## src/rtl/cor_h_x.sv

```systemverilog
// Backward-filtered target dn[i] = sum x[j]*h[j-i] with ETSI saturating ops,
// followed by block normalisation so that |dn| < 8192, all via shared scratch RAM.
module cor_h_x #(
  parameter logic [11:0] H_ADDR   = 12'd0,
  parameter logic [11:0] X_ADDR   = 12'd64,
  parameter logic [11:0] Y32_ADDR = 12'd128,
  parameter logic [11:0] DN_ADDR  = 12'd192,
  parameter int          L_SUBFR  = 40
) (
  input  logic        clk,
  input  logic        reset,
  input  logic        start,
  input  logic [31:0] memIn,
  output logic [11:0] memReadAddr,
  output logic [11:0] memWriteAddr,
  output logic [31:0] memOut,
  output logic        memWriteEn,
  output logic        done
);

  localparam int             CW   = $clog2(L_SUBFR);
  localparam logic [CW-1:0]  LAST = CW'(L_SUBFR - 1);

  localparam logic [3:0] S_IDLE  = 4'd0;
  localparam logic [3:0] S_INIT  = 4'd1;
  localparam logic [3:0] S_RD_X  = 4'd2;
  localparam logic [3:0] S_RD_H  = 4'd3;
  localparam logic [3:0] S_MAC   = 4'd4;
  localparam logic [3:0] S_ST_Y  = 4'd5;
  localparam logic [3:0] S_NORM  = 4'd6;
  localparam logic [3:0] S_SC_RD = 4'd7;
  localparam logic [3:0] S_SC_WR = 4'd8;
  localparam logic [3:0] S_DONE  = 4'd9;

  logic [3:0]    state_q, state_d;
  logic [CW-1:0] i_q, i_d;
  logic [CW-1:0] j_q, j_d;
  logic [31:0]   s_q, s_d;
  logic [31:0]   max_q, max_d;
  logic [15:0]   x_q, x_d;
  logic [4:0]    sh_q, sh_d;

  logic [4:0]    norm_n;
  logic [31:0]   s_abs;
  logic [15:0]   dn_lo;

  // (a*b)<<1, with the single overflowing case -32768*-32768 clamped.
  function automatic logic [31:0] l_mult(input logic [15:0] a, input logic [15:0] b);
    logic signed [31:0] ae;
    logic signed [31:0] be;
    logic signed [31:0] p;
    if (a == 16'h8000 && b == 16'h8000) return 32'h7FFF_FFFF;
    ae = {{16{a[15]}}, a};
    be = {{16{b[15]}}, b};
    p  = ae * be;
    return p <<< 1;
  endfunction

  function automatic logic [31:0] l_add(input logic [31:0] a, input logic [31:0] b);
    logic [32:0] sum;
    sum = {a[31], a} + {b[31], b};
    if (sum[32] != sum[31]) return sum[32] ? 32'h8000_0000 : 32'h7FFF_FFFF;
    return sum[31:0];
  endfunction

  function automatic logic [31:0] l_abs(input logic [31:0] a);
    if (a == 32'h8000_0000) return 32'h7FFF_FFFF;
    return a[31] ? -a : a;
  endfunction

  assign s_abs = l_abs(s_q);
  assign dn_lo = 16'($signed(memIn) >>> sh_q);

  // norm_l of a non-negative value: shifts needed to bring the top one to bit 30.
  always_comb begin
    norm_n = 5'd0;
    for (int k = 0; k < 31; k++) begin
      if (max_q[k]) norm_n = 5'(30 - k);
    end
  end

  // NOTE: every output and next-state signal gets a default first so no latch is inferred.
  always_comb begin
    state_d      = state_q;
    i_d          = i_q;
    j_d          = j_q;
    s_d          = s_q;
    max_d        = max_q;
    x_d          = x_q;
    sh_d         = sh_q;
    memReadAddr  = '0;
    memWriteAddr = '0;
    memOut       = '0;
    memWriteEn   = 1'b0;
    done         = 1'b0;

    case (state_q)
      S_IDLE: if (start) state_d = S_INIT;
      S_INIT: begin
        i_d     = '0;
        j_d     = '0;
        s_d     = '0;
        max_d   = '0;
        state_d = S_RD_X;
      end
      S_RD_X: begin
        memReadAddr = X_ADDR + 12'(j_q);
        state_d     = S_RD_H;
      end
      S_RD_H: begin
        x_d         = memIn[15:0];
        memReadAddr = H_ADDR + 12'(j_q - i_q);
        state_d     = S_MAC;
      end
      S_MAC: begin
        s_d = l_add(s_q, l_mult(x_q, memIn[15:0]));
        // The next x fetch is issued here so each tap costs two cycles.
        if (j_q == LAST) begin
          state_d = S_ST_Y;
        end else begin
          j_d         = j_q + CW'(1);
          memReadAddr = X_ADDR + 12'(j_q + CW'(1));
          state_d     = S_RD_H;
        end
      end
      S_ST_Y: begin
        memWriteEn   = 1'b1;
        memWriteAddr = Y32_ADDR + 12'(i_q);
        memOut       = s_q;
        if (s_abs > max_q) max_d = s_abs;
        if (i_q == LAST) begin
          i_d     = '0;
          state_d = S_NORM;
        end else begin
          i_d     = i_q + CW'(1);
          j_d     = i_q + CW'(1);
          s_d     = '0;
          state_d = S_RD_X;
        end
      end
      S_NORM: begin
        sh_d    = (norm_n > 5'd16) ? 5'd2 : 5'd18 - norm_n;
        state_d = S_SC_RD;
      end
      S_SC_RD: begin
        memReadAddr = Y32_ADDR + 12'(i_q);
        state_d     = S_SC_WR;
      end
      S_SC_WR: begin
        memWriteEn   = 1'b1;
        memWriteAddr = DN_ADDR + 12'(i_q);
        memOut       = {{16{dn_lo[15]}}, dn_lo};
        if (i_q == LAST) begin
          i_d     = '0;
          state_d = S_DONE;
        end else begin
          i_d     = i_q + CW'(1);
          state_d = S_SC_RD;
        end
      end
      S_DONE: begin
        done    = 1'b1;
        state_d = S_IDLE;
      end
      default: state_d = S_IDLE;
    endcase
  end

  // NOTE: sequential state is updated only with non-blocking assignments.
  always_ff @(posedge clk or posedge reset) begin
    if (reset) begin
      state_q <= S_IDLE;
      i_q     <= '0;
      j_q     <= '0;
      s_q     <= '0;
      max_q   <= '0;
      x_q     <= '0;
      sh_q    <= '0;
    end else begin
      state_q <= state_d;
      i_q     <= i_d;
      j_q     <= j_d;
      s_q     <= s_d;
      max_q   <= max_d;
      x_q     <= x_d;
      sh_q    <= sh_d;
    end
  end

endmodule

```

## config.mk

```make
export PLATFORM = asap7
export DESIGN_NAME = cor_h_x
export DESIGN_NICKNAME = d
export VERILOG_FILES = /design/src/rtl/cor_h_x.sv
export SDC_FILE = /design/constraint.sdc
export NUM_CORES = 1
export LEC_CHECK = 0
export BUFFER_PORTS_ARGS = -buffer_cell BUFx2_ASAP7_75t_R
export CAP_MARGIN = 20
export CORE_MARGIN = 3
export CORE_UTILIZATION = 55
export CORNER = TC
export CTS_BUF_LIST = BUFx16f_ASAP7_75t_R
export CTS_CLUSTER_SIZE = 10
export DETAILED_ROUTE_END_ITERATION = 6
export PLACE_DENSITY_LB_ADDON = 0.2
export SYNTH_ARGS = -nofsm -noshare
export SYNTH_HDL_FRONTEND = slang
export SYNTH_SLANG_ARGS = --single-unit
```

## constraint.sdc

```tcl
# times in ps, capacitances in fF
create_clock -name clk -period 2730 [get_ports clk]
set_input_delay 273 -clock clk [delete_from_list [all_inputs] [get_ports clk]]
set_output_delay 273 -clock clk [all_outputs]
set_load 5 [all_outputs]
```

=== Yosys cells after proc, flatten, opt, wreduce, memory -nomap -nowiden ===
Index checks and enable logic that the tools add are counted.
Widths: inputs -> output; s select.

* Register bits after elaboration: 101
* Latch bits: 0
* Memory bits (writable): 0
* Bits in read-only memories: 0
* Logic and storage cells: 116
* Memories kept: 0

* $add $sub $neg: 11
* Multiply operators: 1
* Div/mod/pow operators: 0
* $lt $le $gt $ge: 2
* Equality and inequality tests: 19
* Shift operators: 1
* Muxes and demuxes: 66
* Bitwise logic cells: 0
* Reductions and logical operators: 9

{| class="wikitable"
|+ Operators with widths
! operator !! number
|-
| $mux 32 || 11
|-
| $mux 5 || 32
|-
| $pmux 32 s2 || 2
|-
| $pmux 32 s3 || 1
|-
| $pmux 12 s4 || 1
|-
| $pmux 4 s9 || 1
|-
| $add 32x32->33 || 1
|-
| $eq 16x16->1 const B || 2
|-
| $eq 32x32->1 const B || 1
|-
| $gt 32x32->1 || 1
|-
| $neg 32->32 || 1
|-
| $sshr 32x5->16 || 1
|-
| $mul 16x16->31 || 1
|-
| $add 8x6->9 const A || 2
|-
| $mux 6 || 3
|-
| $pmux 6 s3 || 1
|-
| $pmux 9 s2 || 1
|-
| $eq 4x3->1 const B || 4
|-
| $add 6x1->6 const B || 2
|-
| $eq 6x6->1 const B || 2
|-
| $pmux 6 s2 || 1
|-
| $add 7x6->8 const A || 1
|-
| $add 7x7->8 const A || 1
|-
| $eq 4x2->1 const B || 2
|-
| 19 further kinds || 33
|}

=== Longest topological paths before layout ===
Gate-level depths: netlist of run 1.

* Word-level depth: 33
* Depth in mapped cells: 37
* Mapped depth without buffers: 32

=== Least setup slack after synthesis of run 1 ===
Ideal clock, no wire load.

* Kind: input -> register
* From: in memIn[2]
* To: reg s_q[15]
* Arrival: 1,363.7 ps
* Required time: 2,711.0 ps
* Path slack: 1,347.3 ps
* Cell stages on the path: 32
* Path through: BUFx6f > BUFx2 > XNOR2x2 > XOR2x2 > NOR2x1 > XNOR2x2 > INVx1 > FAx1 > INVx1 > FAx1 > INVx1 > FAx1 > INVx1 > FAx1 > XOR2x2 > NAND2x1 > OR3x1 > AO21x1 > AND4x1 > OR4x1 > OA211x2 > AO21x1 > XOR2x2 > NAND2x1 > XNOR2x2 > NAND2x1 > OAI21x1 > OA31x2 > BUFx6f > BUFx6f > AND4x1 > AO211x2

* Word-level cells in the longest chain between the ends: 12
* Elaborated cells on any way between the ends: 15
* Those cells by class: 1 x add/sub; 1 x mul; 2 x eq/ne; 10 x mux; 1 x reduce/logical

{| class="wikitable"
|+ RTL lines
! element !! RTL line !! RTL
|-
| start: declaration || 13 || <nowiki>input logic [31:0] memIn,</nowiki>
|-
| parallel branches: the longest is 4 deep, another holds $mul 16x16->31 || - ||
|-
| $mux 32 * || 53 || <nowiki>ae = {{16{a[15]}}, a};</nowiki>
|-
| $mux 32 * || 97 || <nowiki>case (state_q)</nowiki>
|-
| $add 32x32->33 * || 61 || <nowiki>sum = {a[31], a} + {b[31], b};</nowiki>
|-
| $ne 1x1->1 || 62 || <nowiki>if (sum[32] != sum[31]) return sum[32] ? 32'h8000_0000 : 32'h7FFF_FFFF;</nowiki>
|-
| $mux 1 || 62 ||
|-
| $mux 1 || 97 ||
|-
| $mux 32 * || 63 || <nowiki>return sum[31:0];</nowiki>
|-
| $pmux 32 s3 * || 97 ||
|-
| end signal: assignment || 175 || <nowiki>s_q <= '0;</nowiki>
|-
| end signal: assignment || 183 || <nowiki>s_q <= s_d;</nowiki>
|-
| end: declaration || 38 || <nowiki>logic [31:0] s_q, s_d;</nowiki>
|}

Every way passes the cells marked *. The select of a mux whose other input is x is not followed.
A chain may end at the register's enable or synchronous reset.

=== Final worst setup path of run 1 ===
* From: in memIn[2]
* To: reg s_q[21]

Same word-level chain as after synthesis.

==> results of run 1 <==
[per-layer routing]
metal | routed length (µm) | part of all wire | GRT usage | up-vias
M7 | 0 | 0 | 0 | -
M6 | 0 | 0 | 0 | 0
M5 | 191 | 0.025 | 0.01688 | 0
M4 | 762 | 0.099 | 0.01796 | 163
M3 | 4020 | 0.52 | 0.2146 | 1660
M2 | 2707 | 0.35 | 0.2199 | 14198
M1 | - | - | - | 8950
[through the flow]
stage / hold slack [ps] / cell area, µm²
finish: 87.03 / 332.2
global route: 89.03 / 332.2
CTS: 85.90 / 332.0
detailed placement: 85.91 / 327.8
global placement: 85.16 / 327.8
floorplan: 78.95 / 330.8
[placed cells by master, fill, tap and decap left out, drive strengths merged, types with 2 or more instances in the layout]
master     netlist  layout
INV            531     535
AND2           322     322
FA             239     239
AO21           210     210
XNOR2          163     163
NAND2          147     147
OA21           116     116
NOR2           114     114
BUF            195     107
DFFASRHQN      100     100
TIEHI            1     100
AND3            92      92
OR2             90      90
OR3             85      85
OA211           84      84
AO32            72      72
XOR2            62      62
OAI21           59      59
MAJ             56      56
AND4            38      38
AO221           25      25
AOI21           21      21
OR4             17      17
AO211           15      15
AND5            13      13
AOI22           11      11
AOI211          10      10
AO22             9       9
OA22             8       8
OR5              6       6
NOR3             6       6
OAI22            6       6
TIELO            1       4
OA31             3       3
CKINVDC          0       3
AO31             2       2
NAND3            2       2
OA222            2       2
[worst min-delay path by stage]
stage,start,end,cells past startpoint
floorplan,max_q[0],max_q[0],2
global placement,max_q[0],max_q[0],2
detailed placement,max_q[0],max_q[0],2
CTS,max_q[0],max_q[0],2
global route,max_q[0],max_q[0],2
finish,max_q[0],max_q[0],2
[cell families (layout without fill, tap and decap cells)]
family	Yosys count	count (layout)	share of synthesized area
xor+xnor	225	225	0.1106
buf+inv	726	645	0.1184
other cells	2	104	0.0002681
flops	100	100	0.1162
simple gates	932	932	0.2581
compound gates	654	654	0.2245
fa+ha+maj	295	295	0.1720
[area by class of cell]
cell class / instances / area, µm² / area share
multi-input combinational: 2106 / 249.7 / 0.7516
sequential: 100 / 37.91 / 0.1141
inverter: 531 / 23.26 / 0.06999
timing repair buffer: 98 / 7.407 / 0.02229
tap: 178 / 5.190 / 0.01562
tie: 104 / 4.549 / 0.01369
clock buffer: 9 / 2.887 / 0.008689
clock inverter: 7 / 1.341 / 0.004037
[state kept, by name (all words and copies together) (netlist names)]
register,cells
j_q,6
s_q,32
x_q,16
sh_q,5
max_q,31
i_q,6
state_q,4
[cells in the mapped netlist (6+ instances only)]
cell type | n | share of area
AND2x2 | 319 | 0.086
AND3x1 | 92 | 0.025
AND4x1 | 38 | 0.012
AND5x1 | 10 | 0.0036
AO211x2 | 15 | 0.011
AO21x1 | 202 | 0.054
AO21x2 | 8 | 0.0025
AO221x1 | 20 | 0.0089
AO22x1 | 9 | 0.0036
AO32x1 | 72 | 0.026
AOI211x1 | 10 | 0.0054
AOI21x1 | 21 | 0.0075
AOI22x1 | 11 | 0.0049
BUFx2 | 172 | 0.038
BUFx3 | 8 | 0.0021
BUFx6f | 14 | 0.0063
DFFASRHQNx1 | 100 | 0.12
FAx1 | 239 | 0.15
INVx1 | 531 | 0.071
MAJx2 | 56 | 0.023
NAND2x1 | 146 | 0.039
NOR2x1 | 114 | 0.031
NOR3x1 | 6 | 0.0029
OA211x2 | 84 | 0.030
OA21x2 | 116 | 0.036
OA22x2 | 8 | 0.0036
OAI21x1 | 59 | 0.021
OAI22x1 | 6 | 0.0027
OR2x2 | 90 | 0.024
OR3x1 | 85 | 0.023
OR4x1 | 17 | 0.0053
OR5x1 | 6 | 0.0021
XNOR2x2 | 163 | 0.080
XOR2x2 | 62 | 0.030
[tightest hold or removal path, delay by kind of cell (launching register included)]
kind,cells,cell delay [ps]
DFF,1,69
and+or+nand+nor,2,32
==> results.toml, run 1 <==
[critical_path]
crit_start = "memIn[2]"
r2r_end = "s_q[21]"
cp_top_family = "compound AO/OA/AOI/OAI gates"
path_depth = 31
r2r_cells = 31
crit_path_top_delay_cell = "FAx1"
required_ps = 2761
slowest_delay_ps = 98
rrSetupSlack_ps = 1380
cp-endpoint = "s_q[21]"
path_buf_inv = 5
arrival_ps = 1496
start_kind = "input port"
crit-reg2reg-launch = "x_q[15]"
critPathCaptureType = "flop"
path_class = "in -> reg"
worst-path-max-fanout = 29

[die]
start_util = 0.5589
die_x_um = 30.36
rows = 89
core_um2 = 583.9
die_h_um = 30.36
die_area_um2 = 921.6
ios = 93

[clock_tree]
postCtsSetupBuffers = 0
clockBufferDepth = 2
cts_buffers = 9
cts_tree = "built"
cts_root_buffer = "BUFx16f"
clock_latency_ps = 54
hold_buffers = 0
clock-sinks = 100
ctsResizeCount = 0
h-tree-depth = 3
path_clk_slew_ps = 16

[finish]
layout-drive-gt1-share = 0.3574
n_fill_cell = 3205
fin_cells = 3133
fin_util = 0.5690
fin_nets = 3224
area_delta_synth_final_pct = 1.814
antennaDiodeCount = 0

[logic_synthesis]
synthCells = 2934
synth-seq-area-share = 0.1162
synth-async-reset-ratio = 1.000
synth_area_um2 = 326.3
synth.distinct_cells = 46
synthFlopType = "DFFASRHQNx1"
synth_area_per_cell_um2 = 0.1112
ys_warn_count = 1
synth_seq_cells = 100

[drt]
vias = 24971
vias_per_cell = 7.970
antenna_left = 0
drt_iter0_markers = 690
drc = 0
wl_um = 7681
wl_per_cell_um = 2.452
drtPass1Iterations = 4

[timing]
rsz0062_at_grt = "false"
hold_viol = 0
period_minus_slack_ps = 1464
maxSlewHeadroom = 0.2571
setup_slack_ps = 1266
fin_tns_setup_ps = 0
worstMarginPinSlew_ps = 237.7
skew_ps = 5.523
setup_viol = 0
clock.fmax_ghz = 0.6829
fin_crit_sh = 0.5364
drv_slew = 0

[hold_path]
min_path_type = "reg -> reg"

[run_status]
status = "complete, no violations"

[grt]
grt_pass1_vias = 22845
grt_max_degree = 58
grt_overflow = 0
grt_usage = 0.09783
grt_pass1_wl_um = 11930

[placement]
dp_cells = 3116
place_congestion = 0.6059
place.port_buffers = 88
hpwl_um = 6136
dp_slack_ps = 1204

[job]
max_cap_viol_count = 0
Power of run 1 is not shown: default switching activity piles up to over one toggle a cycle in this logic, so the estimate is an artifact.
==> run 2: changes to the inputs <==
==> constraint.sdc (replaced) <==
# times in ps, capacitances in fF
create_clock -name clk -period 1390 [get_ports clk]
set_input_delay 139 -clock clk [delete_from_list [all_inputs] [get_ports clk]]
set_output_delay 139 -clock clk [all_outputs]
set_load 5 [all_outputs]
==> results.toml, run 2 (same netlist as run 1, synthesis figures left out) <==
[placement]
place.port_buffers = 88
hpwl_um = 6256
place_congestion = 0.6311
dp_slack_ps = 40.64

[drt]
drtPass1Iterations = 4
wl_um = 7803
vias = 25203
vias_per_cell = 7.993
antenna_left = 0
m3WireLength_um = 4074
drt_iter0_markers = 713
wl_per_cell_um = 2.475
m4_length_um = 841
wl_m2_um = 2674
drc = 0

[finish]
seq_area_um2 = 37.91
layout_commonest_cell = "INVx1"
layout-drive-gt1-share = 0.3617
antennaDiodeCount = 0
area_delta_synth_final_pct = 2.377
fin_nets = 3245
reg_top3 = "s_q x32, max_q x31, x_q x16"
multi_input_area_um2 = 249.7
final_cell_mix = "INVx1 (530), AND2x2 (319), FAx1 (239), AO21x1 (202), XNOR2x2 (163)"
fin_util = 0.5721
regMostFlops = "s_q"
n_fill_cell = 3216
largest_register_ffs = 32

[clock_tree]
clock_latency_ps = 55
cts_tree = "built"
h-tree-depth = 3
postCtsSetupBuffers = 0
path_clk_slew_ps = 14
ctsResizeCount = 0
hold_buffers = 0
clockBufferDepth = 2
clock-sinks = 100
cts_buffers = 9
cts_root_buffer = "BUFx16f"

[critical_path]
cp_top_family = "compound AO/OA/AOI/OAI gates"
arrival_ps = 1344
path_class = "in -> reg"
slowest_delay_ps = 96
worst-path-max-fanout = 29
start_kind = "input port"
required_ps = 1420
crit_path_top_delay_cell = "FAx1"
critPathCaptureType = "flop"
path_buf_inv = 5

[hold_path]
min_path_type = "reg -> reg"

[die]
die_x_um = 30.36
ios = 93
die_h_um = 30.36
core_um2 = 583.9
rows = 89
start_util = 0.5589
die_area_um2 = 921.6

[timing]
drv_slew = 0
setup_slack_ps = 76.37
hold_viol = 0
clock.fmax_ghz = 0.7612
worstMarginPinSlew_ps = 243.5
fin_crit_sh = 0.9451
fin_tns_setup_ps = 0
maxSlewHeadroom = 0.2390
skew_ps = 6.822
setup_viol = 0
period_minus_slack_ps = 1314
rsz0062_at_grt = "false"

[grt]
grt_pass1_wl_um = 12120
grt_usage = 0.09932
grt_pass1_vias = 23108
grt_max_degree = 60
grt_overflow = 0

[job]
max_cap_viol_count = 0

[run_status]
status = "complete, no violations"
run 2: cell count changes in the layout (fill, tap and decap cells not counted), sizes merged:
cell     previous run  this run
BUF               107       128
CKINVDC             3         4
INV               535       533
run 2: routing by layer:
| layer | GRT usage | part of all wire |
|---|---|---|
| M2 | 0.2242 | 0.34 |
| M3 | 0.2167 | 0.52 |
| M4 | 0.01668 | 0.11 |
| M5 | 0.01913 | 0.027 |
| M6 | 0 | 0 |
| M7 | 0 | 0 |
run 2: path summary, 6_finish.rpt:
kind	startpoint	end	slack, ps	cells past startpoint
setup / recovery	memIn[2]	s_q[25]	76	31
hold / removal	max_q[0]	max_q[0]	86	2
setup reg to reg	x_q[12]	s_q[25]	97	28
hold reg to reg	max_q[0]	max_q[0]	86	2
max in group asynchronous	reset	s_q[27]	1115	3
min in group asynchronous	reset	i_q[1]	106	2
run 2: worst min-delay path, cell delays in order, from the launching register on:
cell	delay, ps
DFFASRHQNx1	69
OR3x1	22
NAND2x1	8
run 2: final cells by class:
class / instances / area share
clock inverter: 6 / 0.004364
sequential: 100 / 0.1135
tie: 104 / 0.01362
multi-input combinational: 2106 / 0.7474
tap: 178 / 0.01554
clock buffer: 9 / 0.008641
timing repair buffer: 119 / 0.02732
inverter: 531 / 0.06961
run 2: per-stage QoR:
step                hold WS (ps)  cell area [µm²]  cells
finish                     86.04            334.1   3153
global route               88.30            334.1   3153
CTS                        86.12            334.1   3153
detailed placement         86.46            329.7   3138
global placement           85.24            329.7   3138
floorplan                  78.95            330.8   3036
Power of run 2 is left out for the same reason.
==> run 3: changes to the inputs <==
--- a/config.mk
+++ b/config.mk
@@ -10,7 +10,6 @@
 export CORE_MARGIN = 3
 export CORE_UTILIZATION = 55
 export CORNER = TC
-export CTS_BUF_LIST = BUFx16f_ASAP7_75t_R
 export CTS_CLUSTER_SIZE = 10
 export DETAILED_ROUTE_END_ITERATION = 6
 export PLACE_DENSITY_LB_ADDON = 0.2
==> results.toml, run 3 (same netlist as run 1, synthesis figures left out) <==
[run_status]
status = "complete, no violations"

[grt]
grt_usage = 0.09926
grt_pass1_wl_um = 12120
grt_pass1_vias = 23085
grt_max_degree = 60
grt_overflow = 0

[placement]
place_congestion = 0.6311
placed_cell_area_um2 = 329.7
dp_slack_ps = 40.64
hpwl_um = 6256
place.port_buffers = 88

[drt]
antenna_left = 0
vias = 25084
drtPass1Iterations = 4
wl_per_cell_um = 2.472
drc = 0
vias_per_cell = 7.956
drt_iter0_markers = 651
wl_um = 7794

[critical_path]
cp-endpoint = "s_q[25]"
r2r_cells = 28
crit_path_top_delay_cell = "FAx1"
required_ps = 1431
rrSetupSlack_ps = 98
crit_start = "memIn[2]"
crit-reg2reg-launch = "x_q[12]"
critPathCaptureType = "flop"
worst-path-max-fanout = 29
arrival_ps = 1342
r2r_end = "s_q[25]"
start_kind = "input port"
path_class = "in -> reg"
slowest_delay_ps = 96

[die]
core_um2 = 583.9
die_x_um = 30.36
rows = 89
ios = 93
start_util = 0.5589
die_h_um = 30.36
die_area_um2 = 921.6

[timing]
fin_tns_setup_ps = 0
rsz0062_at_grt = "false"
drv_slew = 0
setup_viol = 0
setup_slack_ps = 88.81
hold_viol = 0
clock.fmax_ghz = 0.7685
worstMarginPinSlew_ps = 245.7
period_minus_slack_ps = 1301
fin_crit_sh = 0.9361
skew_ps = 5.519
maxSlewHeadroom = 0.2321

[clock_tree]
postCtsSetupBuffers = 0
hold_buffers = 0
clock-sinks = 100
cts_root_buffer = "BUFx8"
clock_latency_ps = 62
clockBufferDepth = 2
cts_buffers = 9
h-tree-depth = 3
path_clk_slew_ps = 22
ctsResizeCount = 0
cts_tree = "built"

[finish]
n_fill_cell = 3230
layout_commonest_cell = "INVx1"
largest_register_ffs = 32
antennaDiodeCount = 0
fin_util = 0.5699
reg_top3 = "s_q x32, max_q x31, x_q x16"
regMostFlops = "s_q"
seq_area_um2 = 37.91
area_delta_synth_final_pct = 1.975
layout-drive-gt1-share = 0.3617
fin_nets = 3245
final_cell_mix = "INVx1 (530), AND2x2 (319), FAx1 (239), AO21x1 (202), XNOR2x2 (163)"
fin_area_um2 = 332.8
multi_input_area_um2 = 249.7

[job]
max_cap_viol_count = 0

[hold_path]
min_path_type = "reg -> reg"
-- run 3: cell count changes in the layout (fill, tap and decap cells not counted) --
| cell | before | now |
|---|---|---|
| BUFx8 | 0 | 9 |
| BUFx16f | 9 | 0 |
-- run 3: layout make-up --
cell class	instances	share of cell area
Clock buffer	9	0.004732
Clock inverter	6	0.004381
Inverter	531	0.06988
Multi-Input combinational cell	2106	0.7504
Sequential cell	100	0.1139
Tap cell	178	0.01560
Tie cell	104	0.01367
Timing Repair Buffer	119	0.02743
-- run 3: metrics by stage --
step           hold WS, ps  instances
6_report             86.24       3153
3_3_place_gp         85.24       3138
5_1_grt              88.24       3153
3_5_place_dp         86.46       3138
2_1_floorplan        78.95       3036
4_1_cts              86.04       3153
-- run 3: worst min-delay path by stage --
stage	start	to	slack [ps]	cells after the start
detailed placement	max_q[0]	max_q[0]	86	2
CTS	max_q[0]	max_q[0]	86	2
finish	max_q[0]	max_q[0]	86	2
floorplan	max_q[0]	max_q[0]	79	2
global route	max_q[28]	max_q[28]	88	2
global placement	max_q[0]	max_q[0]	85	2
-- run 3: worst max-delay path, delay by kind of cell --
family,cells,cell delay (ps)
xor gates and xnor gates,5,223
and+or+nand+nor,9,268
buffers and inverters,5,146
adders and majority gates,4,260
AOI/OAI and AO/OA,8,285
-- run 3: metal layers --
metal,vias up,global-route usage,wire (µm)
M1,8987,-,-
M2,14166,0.2241,2686
M3,1753,0.2166,4050
M4,178,0.01553,830
M5,0,0.02024,227
M6,0,0,0
M7,-,0,0
Power of run 3 is left out for the same reason.
